File: src/rtl/grf_writeback.sv
// grf_writeback: W stage of the five-stage MIPS pipeline plus the 32x32
// general register file. Decodes the W instruction, selects and extends the
// writeback value, commits it on the clock edge, serves the two D-stage
// read ports and counts retired (non-bubble) instructions.
// Optional feature macro: GRF_BYPASS_EN (write-before-read on the read ports).
module grf_writeback #(
  parameter logic [31:0] PC_RESET = 32'h00003000
) (
  input  logic        clk,
  input  logic        reset,
  input  logic [31:0] W_PC,
  input  logic [31:0] W_Instr,
  input  logic [4:0]  W_for_GRFWriteAddr,
  input  logic [31:0] W_ALUResult,
  input  logic [31:0] W_RD,
  input  logic [4:0]  D_rs_addr,
  input  logic [4:0]  D_rt_addr,
  output logic [31:0] D_rs_data,
  output logic [31:0] D_rt_data,
  output logic        W_GRFWE,
  output logic [31:0] W_GRFWriteData,
  output logic [31:0] instret
);

  localparam logic [5:0] OP_RTYPE = 6'b000000;
  localparam logic [5:0] OP_JAL   = 6'b000011;
  localparam logic [5:0] OP_LB    = 6'b100000;
  localparam logic [5:0] OP_LH    = 6'b100001;
  localparam logic [5:0] OP_LW    = 6'b100011;
  localparam logic [5:0] OP_LBU   = 6'b100100;
  localparam logic [5:0] OP_LHU   = 6'b100101;
  localparam logic [5:0] FN_JALR  = 6'b001001;

  logic [31:0] grf_r [0:31];
  logic [31:0] instret_r;
  logic [5:0]  op_s;
  logic [5:0]  fn_s;
  logic        is_write_s;
  logic        is_load_s;
  logic        is_link_s;
  logic [31:0] wdata_s;
  logic        unused_s;

  assign op_s     = W_Instr[31:26];
  assign fn_s     = W_Instr[5:0];
  // PC_RESET is informational; the middle instruction fields are not decoded here.
  assign unused_s = ^{W_Instr[25:6], PC_RESET};

  // Extract and extend the addressed byte/half of the loaded word.
  function automatic logic [31:0] load_ext(input logic [5:0] op,
                                           input logic [31:0] rd,
                                           input logic [1:0] a);
    logic [7:0]  b;
    logic [15:0] h;
    logic [31:0] r;
    b = rd[8*a +: 8];
    h = a[1] ? rd[31:16] : rd[15:0];
    case (op)
      OP_LB:   r = {{24{b[7]}}, b};
      OP_LBU:  r = {24'h000000, b};
      OP_LH:   r = {{16{h[15]}}, h};
      OP_LHU:  r = {16'h0000, h};
      default: r = rd;
    endcase
    return r;
  endfunction

  // Classify the W instruction: does it write, is it a load, is it a link.
  always_comb begin
    is_write_s = 1'b0;
    is_load_s  = 1'b0;
    is_link_s  = 1'b0;
    case (op_s)
      OP_RTYPE: begin
        is_link_s = (fn_s == FN_JALR);
        case (fn_s)
          6'b001000, 6'b001100, 6'b010001, 6'b010011,
          6'b011000, 6'b011001, 6'b011010, 6'b011011: is_write_s = 1'b0;
          default:                                    is_write_s = 1'b1;
        endcase
      end
      6'b001000, 6'b001001, 6'b001010, 6'b001011,
      6'b001100, 6'b001101, 6'b001110, 6'b001111: is_write_s = 1'b1;
      OP_LB, OP_LH, OP_LW, OP_LBU, OP_LHU: begin
        is_write_s = 1'b1;
        is_load_s  = 1'b1;
      end
      OP_JAL: begin
        is_write_s = 1'b1;
        is_link_s  = 1'b1;
      end
      default: is_write_s = 1'b0;
    endcase
  end

  // Select the writeback value: link address, extended load data or ALU result.
  always_comb begin
    if (is_link_s) begin
      wdata_s = W_PC + 32'd8;
    end else if (is_load_s) begin
      wdata_s = load_ext(op_s, W_RD, W_ALUResult[1:0]);
    end else begin
      wdata_s = W_ALUResult;
    end
  end

  assign W_GRFWE        = is_write_s && (W_for_GRFWriteAddr != 5'd0);
  assign W_GRFWriteData = wdata_s;

  // Register file storage; asynchronous clear, commit on the edge ending W.
  always_ff @(posedge clk or negedge reset) begin
    if (!reset) begin
      for (int i = 0; i < 32; i++) begin
        grf_r[i] <= 32'h00000000;
      end
    end else if (W_GRFWE) begin
      grf_r[W_for_GRFWriteAddr] <= wdata_s;
    end
  end

  // Retired-instruction counter; bubbles do not count, wraps naturally.
  always_ff @(posedge clk or negedge reset) begin
    if (!reset) begin
      instret_r <= 32'h00000000;
    end else if (W_Instr != 32'h00000000) begin
      instret_r <= instret_r + 32'd1;
    end
  end

  assign instret = instret_r;

  // Read ports; $0 is hard-wired zero, optional same-cycle write bypass.
  always_comb begin
    if (D_rs_addr == 5'd0) begin
      D_rs_data = 32'h00000000;
`ifdef GRF_BYPASS_EN
    end else if (W_GRFWE && (D_rs_addr == W_for_GRFWriteAddr)) begin
      D_rs_data = wdata_s;
`endif
    end else begin
      D_rs_data = grf_r[D_rs_addr];
    end
    if (D_rt_addr == 5'd0) begin
      D_rt_data = 32'h00000000;
`ifdef GRF_BYPASS_EN
    end else if (W_GRFWE && (D_rt_addr == W_for_GRFWriteAddr)) begin
      D_rt_data = wdata_s;
`endif
    end else begin
      D_rt_data = grf_r[D_rt_addr];
    end
  end

endmodule

File: config.mk
export PLATFORM = ihp-sg13g2
export DESIGN_NAME = grf_writeback
export DESIGN_NICKNAME = d
export VERILOG_FILES = /design/src/rtl/grf_writeback.sv
export SDC_FILE = /design/constraint.sdc
export NUM_CORES = 2
export LEC_CHECK = 0
export BUFFER_PORTS_ARGS = -buffer_cell sg13g2_buf_2
export CORE_ASPECT_RATIO = 0.8
export CORE_MARGIN = 20
export CORE_UTILIZATION = 56
export DETAILED_ROUTE_END_ITERATION = 6
export PLACE_DENSITY_LB_ADDON = 0.12
export SLEW_MARGIN = 10
export SYNTH_ARGS = -nofsm -noshare
export SYNTH_HDL_FRONTEND = slang
export SYNTH_SLANG_ARGS = --single-unit
File: constraint.sdc
create_clock -name clk -period 1.45 [get_ports clk]
set_input_delay 0.145 -clock clk [delete_from_list [all_inputs] [get_ports clk]]
set_output_delay 0.145 -clock clk [all_outputs]
set_load 0.1 [all_outputs]
* Yosys cells after proc, flatten, opt, wreduce, memory -nomap -nowiden
Memory sizes are Yosys's and may differ from the RTL's. Index checks and enable logic that the tools add are counted.
Storage, ports and cells: register bits after elaboration 1056, bits in read-only memories 32, input port bits 145, output and inout port bits 129, word-level logic and storage cells 87, memories 1
Cells by class: $add $sub $neg 2, $lt $le $gt $ge 4, eq/ne operators 15, shifts and indexed selects 1, multiplexer cells 19, bitwise logic cells 3, reductions and logical operators 9
Memories:
- (no name shown) | words 32, width 1, read ports 1, clocked after Yosys merged registers in 0, write ports 0, RTL line 76 | case (fn_s)
Operators with widths (count):
- bitwise mux 1024 bit | 1
- binary-select mux 32 bit (select 5 bit) | 2
- 2-to-1 mux 32 bit | 9
- demux 32 bit (select 5 bit) | 1
- case mux 32 bit (4 select lines) | 1
- equality test 6 x 4 -> 1 bit (second input constant) | 9
- adder 32 x 1 -> 32 bit (second input constant) | 1
- adder 32 x 4 -> 32 bit (second input constant) | 1
- nonzero test 32 bit | 1
- indexed part select 32 x 6 -> 8 bit | 1
- equality test 6 bit (second input constant) | 5
- greater-or-equal comparator 6 bit (second input constant) | 3
- inverter 5 -> 6 bit | 3
- 2-to-1 mux 16 bit | 1
- OR reduction 14 bit | 1
- zero test 5 bit | 2
- equality test 6 x 2 -> 1 bit (second input constant) | 1
- zero test 6 bit | 1
- < comparator 6 x 1 -> 1 bit (second input constant) | 1
- nonzero test 5 bit | 1
- OR reduction 5 bit | 1
- case mux 1 bit (2 select lines) | 2
- logical AND 1 bit | 2
- 2-to-1 mux 1 bit | 2

* Logic depth before layout (Yosys ltp)
depth in word-level cells 6, gate-level depth with buffers 14, depth with buffers taken out 7

* Least setup slack after synthesis
No wires, ideal clock.
path kind in2out, start point input D_rt_addr[2], end point output D_rt_data[16], data arrival time 1.853 ns, data required time 1.305 ns, path slack -0.548 ns, stages on the path 6, buffers on the path 2, cell sequence buf_2 > buf_1 > mux4_1 > mux2_1 > a21oi_1 > o21ai_1
Between the ends: cells in the longest elaborated chain, start to end 5, elaborated cells between the ends (all ways) 6, classes of those cells mux: 4; bitwise: 1; reduce/logical: 1
Ends and longest elaborated chain:
- from (decl) | RTL line 17 | input logic [4:0] D_rt_addr,
- inverter 5 -> 6 bit (not written as such) | RTL line 150 | D_rt_data = grf_r[D_rt_addr];
- binary-select mux 32 bit (select 5 bit) | RTL line 150
- 2-to-1 mux 32 bit (not written as such) (2 in a row) | RTL line 150
- 2-to-1 mux 32 bit * | RTL line 143 | if (D_rt_addr == 5'd0) begin
- to (decl) | RTL line 19 | output logic [31:0] D_rt_data,
Every way passes the cells marked *; elsewhere a longest branch is shown, timed or not. The select of a mux whose other input is x is not followed.

* Worst setup path after layout
start point input W_Instr[29], end point register grf_r[147] in the netlist's numbering
Between the ends: cells in the longest elaborated chain, start to end 6, elaborated cells between the ends (all ways) 25, classes of those cells eq/ne: 14; mux: 7; reduce/logical: 4
Ends and longest elaborated chain:
- from (decl) | RTL line 12 | input logic [31:0] W_Instr,
- equality test 6 bit, on equally long branches | RTL line 58, 73
- OR reduction 5 bit
- 2-to-1 mux 1 bit | RTL line 73 | case (op_s)
- 2-to-1 mux 32 bit | RTL line 100 | end else if (is_load_s) begin
- 2-to-1 mux 32 bit | RTL line 98 | if (is_link_s) begin
- bitwise mux 1024 bit | RTL line 117 | grf_r[W_for_GRFWriteAddr] <= wdata_s;
- to (signal, indexed assignment) | RTL line 117
- to (decl) | RTL line 34 | logic [31:0] grf_r [0:31];
Several ways; a longest one is shown, not always the timed one. A chain may end at the register's enable or synchronous reset.

==> impl_metrics.toml <==
[floorplanning]
die_h_um = 429.5
core_area_um2 = 187700
dieArea_um2 = 226300
pin_count = 274
die_x_um = 526.9
start_util_pct = 56.60
num_rows = 102
n_tap_cell = 0

[power]
p_leak_nw = 4633
peakVddDrop_mv = 15.23
power_mw = 87.57
p_per_area_nw_per_um2 = 636.3

[cells_and_area]
register_area_um2 = 50670
final_area_um2 = 137600
multi_input_area_um2 = 48210
n_fill_cell = 7048
n_antenna_cell = 0
drive_gt1_share_pct = 30.63
fin_nets = 6072
area_growth_pct = 29.59

[synth]
syn_area_um2 = 106200
ys_ff_latch = 1024
synth.area.top_cells = "dfrbpq_1 47%, mux4_1 20%, mux2_1 13%"
synth_comb_area_leader = "multiplexers"
yosysWarnings = 1
synth-xor-area-share_pct = 0.7654
synthTopCellsByCount = "1,024 x dfrbpq_1, 746 x mux2_1, 554 x mux4_1"
synth_top_area_share_pct = 47.23
yosysMostFrequentCell = "dfrbpq_1"
synthMuxAreaShare_pct = 32.68
synthSimpleGateAreaFrac_pct = 5.754
synth.distinct_cells = 42
synth_compound_area_share_pct = 5.852
synthCells = 4406
synth_nets = 4551
synth_seq_area_share_pct = 47.23
synthFlopType = "dfrbpq_1"
syn_area_per_cell_um2 = 24.11
synth_top_cell_by_area = "dfrbpq_1"

[routing]
routedWlPerCell_um = 47.28
wirelength_metal2_mm = 132.8
ant_nets = 0
drt_first_pass_iters = 5
drc = 0
wl_metal4_mm = 11.01
wl_metal3_mm = 136.0
via_count = 43880
drt-total-wl_mm = 280.2
routed_via_density = 7.406
first_iter_violations = 3019

[critical_path]
arrival_ps = 2110
critPathMaxFanout = 8
path_class = "primary input to flip-flop"
required_ps = 1760
endpoint_kind = "flip-flop"
cp-start-kind = "primary input"

[sta]
maxSlewViolCount = 0
layout_worst_path_cycle_share_pct = 124.2
fmax_ghz = 0.5553
timing_hold_violations_final = 0
period_needed_ps = 1801
worst_slack_ps = -350.8
rsz0062_at_grt = "true"
setup_viol = 378
tightest_slew_ps = 413.7
slew_headroom_pct = 83.50
drv_fanout = 1
whs_ps = 151.4
skew_ps = 1.717

[clocking]
cts_hold_buf = 0
clock_sinks = 1024
clk_pin_slew_ps = 30
cts_made_buffers = 177
cts_tree = "done"
clock_latency_ps = 420
clockBufferDepth = 4
htreeDepth = 5
root_buffer = "buf_16"

[job]
maxCapViolations = 0

[hold_path]
hold_class = "primary input to asynchronous set/reset pin"

[global_route]
grt_pass1_vias = 45180
grt_use_total_pct = 15.48
antenna_found_initial = 0
grt_max_degree = 17
grt_overflow = 0
grt_pass1_wl_mm = 395.3

[placed_design]
numPortBuffers = 273
gp_congestion = 0.5430
hpwl_mm = 213.8
placed_cell_area_um2 = 125300

[run_status]
violations = "fanout limit, setup timing"
status = "complete, but fails checks"
area by class of cell:
cell class	count	area share, %
Sequential cell	1024	36.82
Clock buffer	177	5.833
Inverter	106	0.6288
Timing Repair Buffer	1889	21.69
Multi-Input combinational cell	2729	35.03
power breakdown:
group	total (mW)	internal (mW)	switching [mW]
Sequential	45.9	43.8	2.11
Clock	26.8	17.8	9.07
Combinational	14.8	8.44	6.36
Total	87.6	70.0	17.5
what timing repair did:
action / CTS / global route
setup buffers: 163 / 65
pin swaps: 89 / 53
endpoints found under the setup margin: 238 / 660
resized for setup: 414 / 170
cells in the final DEF, fill, tap and decap left out, types with 5 or more instances in the layout:
master    netlist  layout
dfrbpq_1     1024     744
mux2_1        746     695
buf_1         138     688
mux4_1        554     554
buf_2         151     423
buf_8         123     393
buf_16          7     377
o21ai_1       364     364
nand2_1       366     358
dfrbpq_2        0     280
buf_4         128     185
a21oi_1       136     119
nor2_1        127     118
inv_1          85      83
a22oi_1        68      68
mux2_2          3      54
xnor2_1        37      37
a221oi_1       31      31
a21oi_2        12      29
nand4_1        28      28
nor2b_1        37      27
nor3_1         34      26
a21o_1         25      25
nand3_1        22      22
or2_1          19      19
xor2_1         19      19
and3_1         17      17
nand2b_1       15      14
and2_1         18      14
and4_1         12      12
nor2b_2         1      11
nor4_1         12      11
nor2_2          1      10
nor3_2          2      10
or4_1          10      10
nand2_2         1       9
inv_4           4       8
inv_16          4       6
inv_8           1       5
worst max-delay path, stage by stage:
cell	delay, ps
buf_16	60
or3_2	210
or4_1	230
buf_8	90
nand2_2	70
buf_1	110
buf_8	90
buf_8	70
a221oi_1	50
a21oi_2	120
inv_2	60
buf_1	70
buf_1	70
buf_1	70
buf_1	60
buf_1	60
buf_1	60
buf_1	60
buf_2	80
buf_2	100
mux2_1	130
path summary, 6_finish.rpt:
check                            start           to  slack [ps]  depth (start not counted)
max                        W_Instr[29]   grf_r[147]        -350                         21
min                              reset   grf_r[504]         150                          3
max reg2reg                 instret[6]  instret[31]          10                          7
min reg2reg                instret[31]  instret[31]         270                          1
max in group asynchronous        reset   grf_r[491]         480                          6
min in group clk               W_PC[1]   grf_r[801]         150                          5
flip-flops by register name (all words and copies together), names as in the netlist:
| register | count |
|---|---|
| instret | 32 |
| grf_r | 992 |
cells by family after synthesis:
group,Yosys count
and+or+nand+nor,734
AOI/OAI and AO/OA,636
buffers and inverters,653
DFF,1024
muxes,1303
xor gates and xnor gates,56
per-layer routing:
metal | global-route usage (%) | part of all wire [%] | up-vias
Metal5 | 0.02515 | 0.12 | -
Metal4 | 0.5298 | 3.9 | 29
Metal3 | 27.31 | 49 | 1431
Metal2 | 34.75 | 47 | 21590
Metal1 | - | - | 20840
per-stage QoR:
step	worst slack, ps	setup TNS, ps	utilization (%)	std cells
floorplan	-255.8	-57360	-	4406
global placement	-595.0	-425390	66.73	5529
detailed placement	-639.9	-443610	66.76	5536
CTS	-415.1	-34610	72.70	5868
global route	-446.4	-54790	73.34	5925
finish	-350.8	-34140	73.34	5925
Note: power is estimated with default switching activity, not from simulation.
